==> src/rtl/dma_seq_pkg.sv <==
// dma_seq_pkg
// Shared definitions for the DMA command sequencer slice.
//   - default parameter constants for dma_cmd_sequencer
//   - state_e : sequencer FSM states
//   - cmd_t   : one load/store command as issued by the reservation
//               station (widths follow the default parameters)
// Optional feature macro used by this slice: DMA_SEQ_PERF_CNT_EN
package dma_seq_pkg;

  localparam int DEF_ADDR_W  = 16;
  localparam int DEF_LEN_W   = 16;
  localparam int DEF_ROB_W   = 3;
  localparam int DEF_BURST   = 16;
  localparam int DEF_MAX_OUT = 4;

  typedef enum logic [1:0] {
    IDLE  = 2'd0,
    ISSUE = 2'd1,
    DRAIN = 2'd2,
    DONE  = 2'd3
  } state_e;

  typedef struct packed {
    logic [DEF_ADDR_W-1:0] start;
    logic [DEF_LEN_W-1:0]  len;
    logic [DEF_ROB_W-1:0]  robId;
    logic                  write;
  } cmd_t;

endpackage

==> src/rtl/dma_cmd_sequencer_rr_arb2.sv <==
// rr_arb2
// Two-input round-robin arbiter used to pick between the ld and st
// command streams.
// Ports:
//   clock      : clock
//   reset      : synchronous, active-low
//   req_i[1:0] : requests (bit 0 = ld, bit 1 = st)
//   advance_i  : a grant was taken this cycle; move the pointer
//   gnt_o[1:0] : one-hot grant (or zero when nothing requests)
module rr_arb2 (
  input  logic       clock,
  input  logic       reset,
  input  logic [1:0] req_i,
  input  logic       advance_i,
  output logic [1:0] gnt_o
);

  // ptr_q names the requester that wins a tie: 0 = index 0, 1 = index 1.
  logic ptr_q;
  logic ptr_d;

  // A lone requester always wins; on a tie the pointer decides.
  always_comb begin
    gnt_o = req_i;
    if (req_i[0] && req_i[1]) begin
      gnt_o = ptr_q ? 2'b10 : 2'b01;
    end
  end

  // After any taken grant the pointer moves away from the winner, so the
  // other side has priority at the next tie.
  always_comb begin
    ptr_d = ptr_q;
    if (advance_i && (gnt_o != 2'b00)) begin
      ptr_d = gnt_o[0];
    end
  end

  // Pointer register; reset gives index 0 (ld) the first tie.
  always_ff @(posedge clock) begin
    if (!reset) begin
      ptr_q <= 1'b0;
    end else begin
      ptr_q <= ptr_d;
    end
  end

endmodule

==> src/rtl/dma_cmd_sequencer.sv <==
// dma_cmd_sequencer
// Takes ld/st commands from the reservation station, splits each into
// DMA bursts of at most BURST words on one shared scratchpad port, keeps
// at most MAX_OUT bursts unacknowledged, and reports the command's robId
// once every burst has been acknowledged.
// Ports:
//   clock, reset        : clock, synchronous active-low reset
//   ld_* / st_*         : command offer (valid/ready, start, len, robId)
//   dma_req_*           : burst request (valid/ready, addr, len, write)
//   dma_resp_valid      : one pulse per acknowledged burst
//   completed_valid/bits: one-cycle completion pulse with robId
//   busy                : high whenever the sequencer is not idle
//   perf_busy_cycles, perf_bursts : only with DMA_SEQ_PERF_CNT_EN
// Optional feature macro: DMA_SEQ_PERF_CNT_EN
module dma_cmd_sequencer
  import dma_seq_pkg::*;
#(
  parameter int ADDR_W  = DEF_ADDR_W,
  parameter int LEN_W   = DEF_LEN_W,
  parameter int ROB_W   = DEF_ROB_W,
  parameter int BURST   = DEF_BURST,
  parameter int MAX_OUT = DEF_MAX_OUT
) (
  input  logic              clock,
  input  logic              reset,
  input  logic              ld_valid,
  output logic              ld_ready,
  input  logic [ADDR_W-1:0] ld_start,
  input  logic [LEN_W-1:0]  ld_len,
  input  logic [ROB_W-1:0]  ld_robId,
  input  logic              st_valid,
  output logic              st_ready,
  input  logic [ADDR_W-1:0] st_start,
  input  logic [LEN_W-1:0]  st_len,
  input  logic [ROB_W-1:0]  st_robId,
  output logic              dma_req_valid,
  input  logic              dma_req_ready,
  output logic [ADDR_W-1:0] dma_req_addr,
  output logic [7:0]        dma_req_len,
  output logic              dma_req_write,
  input  logic              dma_resp_valid,
  output logic              completed_valid,
  output logic [ROB_W-1:0]  completed_bits,
  output logic              busy
`ifdef DMA_SEQ_PERF_CNT_EN
  ,
  output logic [31:0]       perf_busy_cycles,
  output logic [31:0]       perf_bursts
`endif
);

  localparam int OUT_W = $clog2(MAX_OUT + 1);

  state_e            state_q, state_d;
  logic [ADDR_W-1:0] addr_q, addr_d;
  logic [LEN_W-1:0]  remaining_q, remaining_d;
  logic [ROB_W-1:0]  robId_q, robId_d;
  logic              write_q, write_d;
  logic [OUT_W-1:0]  outstanding_q, outstanding_d;

  logic [1:0]        gnt;
  logic              canAccept;
  logic              accept;
  logic [ADDR_W-1:0] selStart;
  logic [LEN_W-1:0]  selLen;
  logic [ROB_W-1:0]  selRobId;
  logic [LEN_W-1:0]  burstLen;
  logic              lastBurst;
  logic              reqFire;
  logic              respTake;

  rr_arb2 u_arb (
    .clock     (clock),
    .reset     (reset),
    .req_i     ({st_valid, ld_valid}),
    .advance_i (accept),
    .gnt_o     (gnt)
  );

  // Commands are only taken while idle and out of reset; ready goes to
  // the arbitration winner alone, so at most one side fires per cycle.
  always_comb begin
    canAccept = (state_q == IDLE) && reset;
    ld_ready  = canAccept && gnt[0];
    st_ready  = canAccept && gnt[1];
    accept    = (ld_valid && ld_ready) || (st_valid && st_ready);
    selStart  = st_ready ? st_start : ld_start;
    selLen    = st_ready ? st_len   : ld_len;
    selRobId  = st_ready ? st_robId : ld_robId;
  end

  // Burst sizing and the DMA request side. The request can only drop by
  // reaching MAX_OUT, which needs a fire first, so a raised request stays
  // up with stable addr/len until it is taken.
  always_comb begin
    lastBurst     = (remaining_q <= LEN_W'(BURST));
    burstLen      = lastBurst ? remaining_q : LEN_W'(BURST);
    dma_req_valid = (state_q == ISSUE) && (outstanding_q < OUT_W'(MAX_OUT));
    reqFire       = dma_req_valid && dma_req_ready;
    respTake      = dma_resp_valid && (outstanding_q != '0);
    dma_req_addr  = addr_q;
    dma_req_len   = 8'(burstLen);
    dma_req_write = write_q;
  end

  // Outstanding-burst bookkeeping plus the IDLE/ISSUE/DRAIN/DONE walk.
  // A stray acknowledgement with nothing outstanding is dropped, and the
  // DRAIN exit looks at the post-update count so the final ack is counted
  // in the cycle it arrives.
  always_comb begin
    outstanding_d = outstanding_q + OUT_W'(reqFire) - OUT_W'(respTake);
    state_d       = state_q;
    addr_d        = addr_q;
    remaining_d   = remaining_q;
    robId_d       = robId_q;
    write_d       = write_q;
    case (state_q)
      IDLE: begin
        if (accept) begin
          addr_d      = selStart;
          remaining_d = selLen;
          robId_d     = selRobId;
          write_d     = st_ready;
          state_d     = (selLen == '0) ? DONE : ISSUE;
        end
      end
      ISSUE: begin
        if (reqFire) begin
          addr_d      = addr_q + ADDR_W'(burstLen);
          remaining_d = remaining_q - burstLen;
          if (lastBurst) begin
            state_d = DRAIN;
          end
        end
      end
      DRAIN: begin
        if (outstanding_d == '0) begin
          state_d = DONE;
        end
      end
      DONE: begin
        state_d = IDLE;
      end
      default: begin
        state_d = IDLE;
      end
    endcase
  end

  // State registers; reset drops any command in flight without reporting it.
  always_ff @(posedge clock) begin
    if (!reset) begin
      state_q       <= IDLE;
      addr_q        <= '0;
      remaining_q   <= '0;
      robId_q       <= '0;
      write_q       <= 1'b0;
      outstanding_q <= '0;
    end else begin
      state_q       <= state_d;
      addr_q        <= addr_d;
      remaining_q   <= remaining_d;
      robId_q       <= robId_d;
      write_q       <= write_d;
      outstanding_q <= outstanding_d;
    end
  end

  // Completion is a one-cycle pulse taken straight from the DONE state.
  always_comb begin
    completed_valid = (state_q == DONE);
    completed_bits  = completed_valid ? robId_q : '0;
    busy            = (state_q != IDLE);
  end

`ifdef DMA_SEQ_PERF_CNT_EN
  logic [31:0] perfBusy_q;
  logic [31:0] perfBursts_q;

  // Saturating activity counters: busy cycles and fired bursts.
  always_ff @(posedge clock) begin
    if (!reset) begin
      perfBusy_q   <= '0;
      perfBursts_q <= '0;
    end else begin
      if (busy && (perfBusy_q != '1)) begin
        perfBusy_q <= perfBusy_q + 32'd1;
      end
      if (reqFire && (perfBursts_q != '1)) begin
        perfBursts_q <= perfBursts_q + 32'd1;
      end
    end
  end

  assign perf_busy_cycles = perfBusy_q;
  assign perf_bursts      = perfBursts_q;
`else
  // Performance counters are not built in this configuration.
`endif

endmodule

==> config.mk <==
export PLATFORM = asap7
export DESIGN_NAME = dma_cmd_sequencer
export DESIGN_NICKNAME = d
export VERILOG_FILES = /design/src/rtl/dma_seq_pkg.sv /design/src/rtl/dma_cmd_sequencer_rr_arb2.sv /design/src/rtl/dma_cmd_sequencer.sv
export SDC_FILE = /design/constraint.sdc
export NUM_CORES = 1
export LEC_CHECK = 0
export BUFFER_PORTS_ARGS = -buffer_cell BUFx4_ASAP7_75t_R
export CAP_MARGIN = 15
export CELL_PAD_IN_SITES_DETAIL_PLACEMENT = 1
export CELL_PAD_IN_SITES_GLOBAL_PLACEMENT = 2
export CORE_MARGIN = 3
export CORE_UTILIZATION = 33
export CORNER = WC
export DETAILED_ROUTE_END_ITERATION = 8
export MAX_ROUTING_LAYER = M5
export PLACE_DENSITY_LB_ADDON = 0.1
export SLEW_MARGIN = 30
export SYNTH_ARGS = -nofsm -noshare
export SYNTH_HDL_FRONTEND = slang
export SYNTH_SLANG_ARGS = --single-unit
==> constraint.sdc <==
# times in ps, capacitances in fF
create_clock -name clock -period 775 [get_ports clock]
set_clock_uncertainty 20 [all_clocks]
set_input_delay 232.5 -clock clock [delete_from_list [all_inputs] [get_ports clock]]
set_output_delay 232.5 -clock clock [all_outputs]
set_load 2 [all_outputs]
==> metrics.cfg, run 1 <==
[outcome]
outcome=completed

[sta]
relSlewSlack=0.480
finalSetupTns_ps=0
layout_setup_ws_ps=42.4
min_period_ps=733
rsz0062_at_grt=no
worst_slew_pin_slew_ps=166
report.final.hold_viol_count=0
maxSlewViolCount=0
fin_crit_sh=0.945
clock.fmax_mhz=1360
finalSetupViolations=0

[setup_path]
endpoint_kind=output port
cp_slowest_cell=DFFHQNx1
crit_chain=AND4x1 -> BUFx2 -> AND3x4 -> AND3x1 -> BUFx4
path_class=reg2out
arrival_ps=480
crit_family=simple AND/OR/NAND/NOR gates
required_ps=523
path_buf_inv=2
crit_path_start_kind=flop
cpPeakStageDelay_ps=108
cp_max_fo=7

[clock_network]
clk_pin_slew_ps=41
ctsLongestPathBuffers=2
clk_latency_ps=86
cts_sinks=42
cts_setup_buffers=0
cts_inserted_buffers=5
cts-htree-levels=2
cts_tree=built
cts_root_buf=BUFx4
cts_hold_buffers=0

[finish]
layout_commonest_cell=BUFx4
final_area_sq_um=66.4
syn2layout_area_growth_pct=21.4
drive_gt1_frac=0.452
nets=642
n_antenna_cell=0
final_cell_mix=110 x BUFx4, 57 x AO21x1, 42 x DFFHQNx1, 38 x INVx1

[yosys]
synth.area.top_cells=DFFHQNx1 22%, AO21x1 9.1%, OA21x2 6.7%, AND2x2 5.8%, AND4x1 4.7%
synth_top_area_frac=0.224
syn_avg_cell_area_sq_um=0.114
async_reset_ff_frac=0
ys_ff_latch=42
synth.cell_area_sq_um=54.7
synth_top_cell_by_area=DFFHQNx1
synthFlopType=DFFHQNx1
yosys_warnings=1
synthCells=481
synth.distinct_cells=48
yosysSeqAreaShare=0.224

[place]
detailed_place_hpwl_mm=1.54
pre_cts_ws_ps=60.1
gp_congestion=0.575
placed_area_sq_um=65.4
port-buffer-count=105

[power]
power_frac_comb=0.609
seq_power_share=0.287
vdd_drop_max_mv=1.19
p_per_area_nw_per_um2=4720
power.switching_w=0.000129
leakage_nw=862
switching_share=0.412
p_int_w=0.000183
p_clk_frac=0.104

[floorplan]
num_rows=46
initial_core_util=0.343
die-height_um=18.9
pin_count=109
die_w_um=18.9
dieArea_sq_um=356
placeableCoreArea_sq_um=160

[drt]
drt-total-wl_mm=1.89
dr.first_iter.drc_count=95
drt-pass1-iter-count=4
vias=4857
drc=0
wl_per_cell_um=2.88
antenna_left=0
via_per_inst=7.38

[grt]
track_usage=0.0808
grt_pass1_wl_mm=2.77
first_global_vias=4549
grt_max_degree=40
grt_overflow=0

[run]
cap_violations=0

[hold_path]
hold_path_class=reg2reg

per-layer routing:
| metal | wire length (um) | GRT usage |
|---|---|---|
| M2 | 775 | 0.135 |
| M6 | 0 | - |
| M4 | 245 | 0.0420 |
| M5 | 82 | 0.0180 |
| M3 | 791 | 0.109 |
| M7 | 0 | - |
synth_stat cells, drive strengths merged, types with 2 or more instances:
cell	number
AO21	57
BUF	47
DFFHQN	42
INV	41
AND2	37
OA21	36
AND4	26
AND3	24
NAND2	23
OR3	22
NOR2	18
OA211	17
AOI21	10
AO32	8
OR2	8
OR4	8
XNOR2	8
AO22	7
OAI21	6
AOI211	5
OR5	4
AND5	3
MAJ	3
NAND3	3
NOR3	3
AO221	2
AO31	2
AOI221	2
OA31	2
flip-flops by register name, summed over array words and instances (netlist names):
| register | cells |
|---|---|
| u_arb.ptr_q | 1 |
| robId_q | 3 |
| dma_req_addr | 16 |
| outstanding_q | 3 |
| remaining_q | 16 |
| state_q | 2 |
| dma_req_write | 1 |
what timing repair did:
action / 4_1_cts / 5_1_grt
resized for setup: 0 / 1
endpoints found under the hold margin: 0 / 0
setup endpoints to repair: 0 / 1
layout make-up:
cell class	count	area [sq um]
repair buffers	122	12.2
inverters	41	1.84
multi-input cells	350	36.5
tie cells	3	0.131
well taps	92	2.68
flip-flops and latches	42	12.2
clock buffers	8	0.860
fillers	1103	93.2
power groups by stage:
stage / registers, W / clock network [W] / logic (W)
6_report: 0.0000900 / 0.0000327 / 0.000191
5_1_grt: 0.0000912 / 0.0000351 / 0.000201
4_1_cts: 0.0000900 / 0.0000334 / 0.000191
3_5_place_dp: 0.0000922 / 0 / 0.000191
3_3_place_gp: 0.0000921 / 0 / 0.000189
2_1_floorplan: 0.0000883 / 0 / 0.000160
logic make-up (layout without fill, tap and decap cells):
group	count (synthesis)	in the layout	synth area share
other	1	3	0.000799
adder cells (fa/ha/maj)	4	4	0.0109
AND/OR/NAND/NOR	179	179	0.311
buffers and inverters	88	171	0.108
XOR/XNOR	9	9	0.0264
flip-flops	42	42	0.224
AO/OA/AOI/OAI	158	158	0.319
through the flow:
stage | instances | utilization | power, W | hold slack, ps
6_report | 658 | 0.416 | 0.000314 | 80.1
3_3_place_gp | 648 | 0.410 | 0.000282 | 81.1
5_1_grt | 658 | 0.416 | 0.000327 | 86.6
3_5_place_dp | 648 | 0.410 | 0.000283 | 81.3
4_1_cts | 656 | 0.415 | 0.000315 | 81.8
2_1_floorplan | 483 | - | 0.000249 | 74.2
worst reg2reg max path: cells and delay by family (launching register included):
| kind | cells | stage delay, ps |
|---|---|---|
| buf+inv | 2 | 134 |
| flops | 1 | 123 |
| compound gates | 3 | 111 |
| simple gates | 4 | 211 |
path summary, 6_finish.rpt:
path,from,endpoint,slack [ps],cells past startpoint
worst max-delay path,remaining_q[10]$_SDFFE_PN0P_,dma_req_len[1],42,5
worst min-delay path,remaining_q[13]$_SDFFE_PN0P_,remaining_q[13]$_SDFFE_PN0P_,80,2
worst max register to register,state_q[0]$_SDFFE_PN0P_,state_q[1]$_SDFFE_PN0P_,155,9
worst min register to register,remaining_q[13]$_SDFFE_PN0P_,remaining_q[13]$_SDFFE_PN0P_,80,2
Note: power is estimated with default switching activity, not from simulation.
==> inputs of run 2 (changes only) <==
Settings changed: SLEW_MARGIN 30 to 20.
Clock period 775 ps to 822 ps, I/O delays scaled along.
==> run 2 against run 1 <==
Compared with the run above:
- cell area up 0.11%
- total power shrank 4.7%
- worst setup slack gained 43 ps
- count of clock-buffer cells in the layout fell by 1
- sequential power decreased by 5.9%
- routed wire length shrank 1.7%
- via count decreased by 2.4%
- critical path type is now in2out
==> metrics.cfg, run 2 (same netlist as run 1, synthesis figures left out) <==
[finish]
nets=641
layout_commonest_cell=BUFx4
n_antenna_cell=0
drive_gt1_frac=0.450
syn2layout_area_growth_pct=21.5
n_fill_cell=1073
final_cell_mix=110 x BUFx4, 57 x AO21x1, 42 x DFFHQNx1, 38 x INVx1

[clock_network]
clk_latency_ps=87
cts-htree-levels=2
cts_setup_buffers=0
cts_sinks=42
post_cts_resized=0
ctsLongestPathBuffers=2
clk_pin_slew_ps=39
cts_root_buf=BUFx4
cts_tree=built
cts_hold_buffers=0
cts_inserted_buffers=5

[sta]
finalSetupViolations=0
rsz0062_at_grt=no
worst_slew_pin_slew_ps=221
clock.fmax_mhz=1360
maxSlewViolCount=0
report.final.hold_viol_count=0
min_period_ps=736
relSlewSlack=0.310
whs_ps=80.6
fin_crit_sh=0.896
finalSetupTns_ps=0

[power]
p_int_w=0.000176
switching_share=0.407
p_per_area_nw_per_um2=4500
vdd_drop_max_mv=1.09
power_frac_comb=0.602
p_total_w=0.000299
power.switching_w=0.000122
p_clk_frac=0.115
leakage_nw=864
seq_power_share=0.283

[setup_path]
arrival_ps=470
reg2reg_setup_slack_ps=179
path_class=in2out
path_buf_inv=2
endpoint_kind=output port
required_ps=555
crit_path_start_kind=input pin
crit_chain=BUFx4 -> AND3x1 -> OA211x2 -> BUFx4
cpMostUsedCell=BUFx4
cp_slowest_cell=OA211x2
crit_family=buffers and inverters
cpPeakStageDelay_ps=77
cp_max_fo=9

[drt]
drc=0
dr_wl_m3_um=777
via_per_inst=7.22
dr.first_iter.drc_count=108
m4WireLength_um=236
vias=4742
drt-pass1-iter-count=4
drt-total-wl_mm=1.86
antenna_left=0
wl_m2_um=758
wl_per_cell_um=2.83

[floorplan]
pin_count=109
initial_core_util=0.343
dieArea_sq_um=356
placeableCoreArea_sq_um=160
num_rows=46
die-height_um=18.9
die_w_um=18.9

[outcome]
outcome=completed

[grt]
grt_max_degree=39
grt_pass1_wl_mm=2.73
track_usage=0.0792
first_global_vias=4606
grt_overflow=0

[hold_path]
hold_path_class=reg2reg

[place]
gp_congestion=0.573
detailed_place_hpwl_mm=1.49
port-buffer-count=105

[run]
cap_violations=0

-- run 2: path summary, 6_finish.rpt --
check	cells after the start	from	to
worst max register to register	8	remaining_q[7]$_SDFFE_PN0P_	dma_req_addr[13]$_SDFFE_PN0P_
worst min-delay path	2	remaining_q[13]$_SDFFE_PN0P_	remaining_q[13]$_SDFFE_PN0P_
worst min register to register	2	remaining_q[13]$_SDFFE_PN0P_	remaining_q[13]$_SDFFE_PN0P_
worst max-delay path	4	reset	ld_ready
-- run 2: area by class of cell --
| type | instances | area, sq um | area share |
|---|---|---|---|
| clock buffer | 7 | 0.919 | 0.0138 |
| clock inverter | 1 | 0.0729 | 0.00110 |
| inverter | 41 | 1.84 | 0.0276 |
| multi-input combinational | 350 | 36.5 | 0.549 |
| sequential | 42 | 12.2 | 0.184 |
| tap | 92 | 2.68 | 0.0403 |
| tie | 3 | 0.131 | 0.00197 |
| timing repair buffer | 121 | 12.1 | 0.182 |
-- run 2: per-stage QoR --
step,util,cell area (sq um),setup WS (ps),std cells
floorplan,-,54.8,54.8,483
global placement,0.409,65.3,84.7,647
detailed placement,0.409,65.3,80.5,647
CTS,0.415,66.3,85.1,655
global route,0.417,66.5,72.4,657
finish,0.417,66.5,85.7,657
-- run 2: routing by layer --
metal / share of wire / global-route usage / vias up
M1: - / - / 1879
M2: 0.41 / 0.129 / 2575
M3: 0.42 / 0.107 / 223
M4: 0.13 / 0.0429 / 65
M5: 0.048 / 0.0196 / 0
M6: 0 / - / 0
M7: 0 / - / -
-- run 2: worst reg2reg max path: cells and delay by family (launching register included) --
family	cells	stage delay (ps)
DFF	1	104
buffers and inverters	1	61
AOI/OAI and AO/OA	2	85
xor gates and xnor gates	1	63
and+or+nand+nor	4	307
-- run 2: power by group through the flow --
stage	sequential (W)	clock, W	combinational (W)
4_1_cts	0.0000847	0.0000356	0.000180
6_report	0.0000847	0.0000345	0.000180
2_1_floorplan	0.0000832	0	0.000151
5_1_grt	0.0000858	0.0000368	0.000189
3_3_place_gp	0.0000867	0	0.000179
3_5_place_dp	0.0000869	0	0.000179
==> inputs of run 3 (changes only) <==
Settings changed: CORE_UTILIZATION 33 to 34, CTS_BUF_LIST set to BUFx4_ASAP7_75t_R BUFx8_ASAP7_75t_R.
==> run 3 against run 2 <==
Compared with the run above:
- hold slack improved by 1.4 ps
- via count increased by 1.9%
- critical path depth unchanged
- register-to-register slack worse by 15 ps
- die area is 2.0% lower
- total power fell by 2.5%
- fmax down 2.6%
- sequential share of layout area up 0.13 points
- count of clock-buffer cells in the layout decreased by 1
- cell area down 0.70%
- combinational power hardly changed
- largest power group unchanged
- highest routed layer unchanged
==> metrics.cfg, run 3 (same netlist as run 1, synthesis figures left out) <==
[outcome]
outcome=completed

[sta]
rsz0062_at_grt=no
relSlewSlack=0.310
worst_slew_pin_slew_ps=221
whs_ps=82.0
finalSetupViolations=0
clock.fmax_mhz=1320
min_period_ps=756
fin_crit_sh=0.920
maxSlewViolCount=0
finalSetupTns_ps=0
report.final.hold_viol_count=0

[finish]
layout_commonest_cell=BUFx4
n_fill_cell=1028
drive_gt1_frac=0.446
layout.cells.non_filler=653
final_area_sq_um=66.0
nets=639
syn2layout_area_growth_pct=20.7
final_util=0.421
n_antenna_cell=0
final_cell_mix=110 x BUFx4, 57 x AO21x1, 42 x DFFHQNx1, 38 x INVx1

[drt]
drc=0
drt-pass1-iter-count=4
top_layer=M5
vias=4830
antenna_left=0
dr_wl_m3_um=805
wl_per_cell_um=2.84
wl_m2_um=735
via_per_inst=7.40
m4WireLength_um=233
dr.first_iter.drc_count=127
drt-total-wl_mm=1.85

[setup_path]
endpoint_kind=output port
reg2reg_setup_slack_ps=164
r2r-start=remaining_q[10]$_SDFFE_PN0P_
arrival_ps=489
required_ps=555
cp_max_fo=9
crit_path_start_kind=input pin
r2r-end=dma_req_addr[13]$_SDFFE_PN0P_
reg2regPathDepth=8
path_class=in2out

[power]
p_int_w=0.000171
leakage_nw=854
vdd_drop_max_mv=0.954
switching_share=0.411
power.switching_w=0.000120
seq_power_share=0.290
p_per_area_nw_per_um2=4410
power_frac_comb=0.614
p_clk_frac=0.096

[floorplan]
die_w_um=18.7
num_rows=46
pin_count=109
initial_core_util=0.349
placeableCoreArea_sq_um=157
dieArea_sq_um=349
die-height_um=18.7

[grt]
grt_overflow=0
grt_max_degree=40
track_usage=0.0821
first_global_vias=4659
grt_pass1_wl_mm=2.73

[clock_network]
cts_root_buf=BUFx4
cts_setup_buffers=0
cts-htree-levels=2
cts_tree=built
cts_inserted_buffers=5
ctsLongestPathBuffers=2
post_cts_resized=0
clk_pin_slew_ps=35
clk_latency_ps=85
cts_hold_buffers=0
cts_sinks=42

[place]
placed_area_sq_um=65.4
port-buffer-count=105
gp_congestion=0.569
place_inst=647
detailed_place_hpwl_mm=1.49

[hold_path]
hold_path_class=reg2reg
hold_start=remaining_q[13]$_SDFFE_PN0P_
whs_endpoint=remaining_q[13]$_SDFFE_PN0P_
hold_depth=2

[run]
cap_violations=0

## run 3: layout make-up
| class | count | area, sq um | share of cell area |
|---|---|---|---|
| Inverter | 41 | 1.84 | 0.0278 |
| Timing Repair Buffer | 119 | 12.0 | 0.181 |
| Clock buffer | 6 | 0.685 | 0.0104 |
| Sequential cell | 42 | 12.2 | 0.185 |
| Tap cell | 92 | 2.68 | 0.0406 |
| Multi-Input combinational cell | 350 | 36.5 | 0.553 |
| Tie cell | 3 | 0.131 | 0.00199 |
## run 3: per-layer routing
metal / global-route usage / vias to the layer above
M5: 0.0177 / 0
M6: - / 0
M7: - / -
M3: 0.115 / 277
M2: 0.134 / 2623
M4: 0.0416 / 57
M1: - / 1873
## run 3: metrics by stage
stage                     power (W)  worst slack [ps]
final                      0.000291              66.1
after global routing       0.000304              57.7
after CTS                  0.000293              66.9
after detailed placement   0.000266              68.1
after global placement     0.000263              72.3
after floorplan            0.000234              54.8
## run 3: critical path, cell delays in order
cell     delay, ps
BUFx4           38
AND3x1          53
OA211x2         95
BUFx4           55
## run 3: power groups by stage
stage | Combinational, W | Sequential, W | Clock [W]
6_report | 0.000179 | 0.0000846 | 0.0000280
5_1_grt | 0.000189 | 0.0000858 | 0.0000299
4_1_cts | 0.000180 | 0.0000847 | 0.0000283
3_5_place_dp | 0.000180 | 0.0000866 | 0
3_3_place_gp | 0.000177 | 0.0000866 | 0
2_1_floorplan | 0.000151 | 0.0000832 | 0
## run 3: worst max-delay path by stage
| stage | startpoint | end | slack [ps] | cells after the start |
|---|---|---|---|---|
| 2_1_floorplan | st_valid | st_ready | 55 | 7 |
| 6_report | reset | ld_ready | 66 | 4 |
| 3_3_place_gp | reset | ld_ready | 72 | 4 |
| 4_1_cts | reset | ld_ready | 67 | 4 |
| 3_5_place_dp | reset | ld_ready | 68 | 4 |
| 5_1_grt | remaining_q[10]$_SDFFE_PN0P_ | dma_req_len[0] | 58 | 4 |
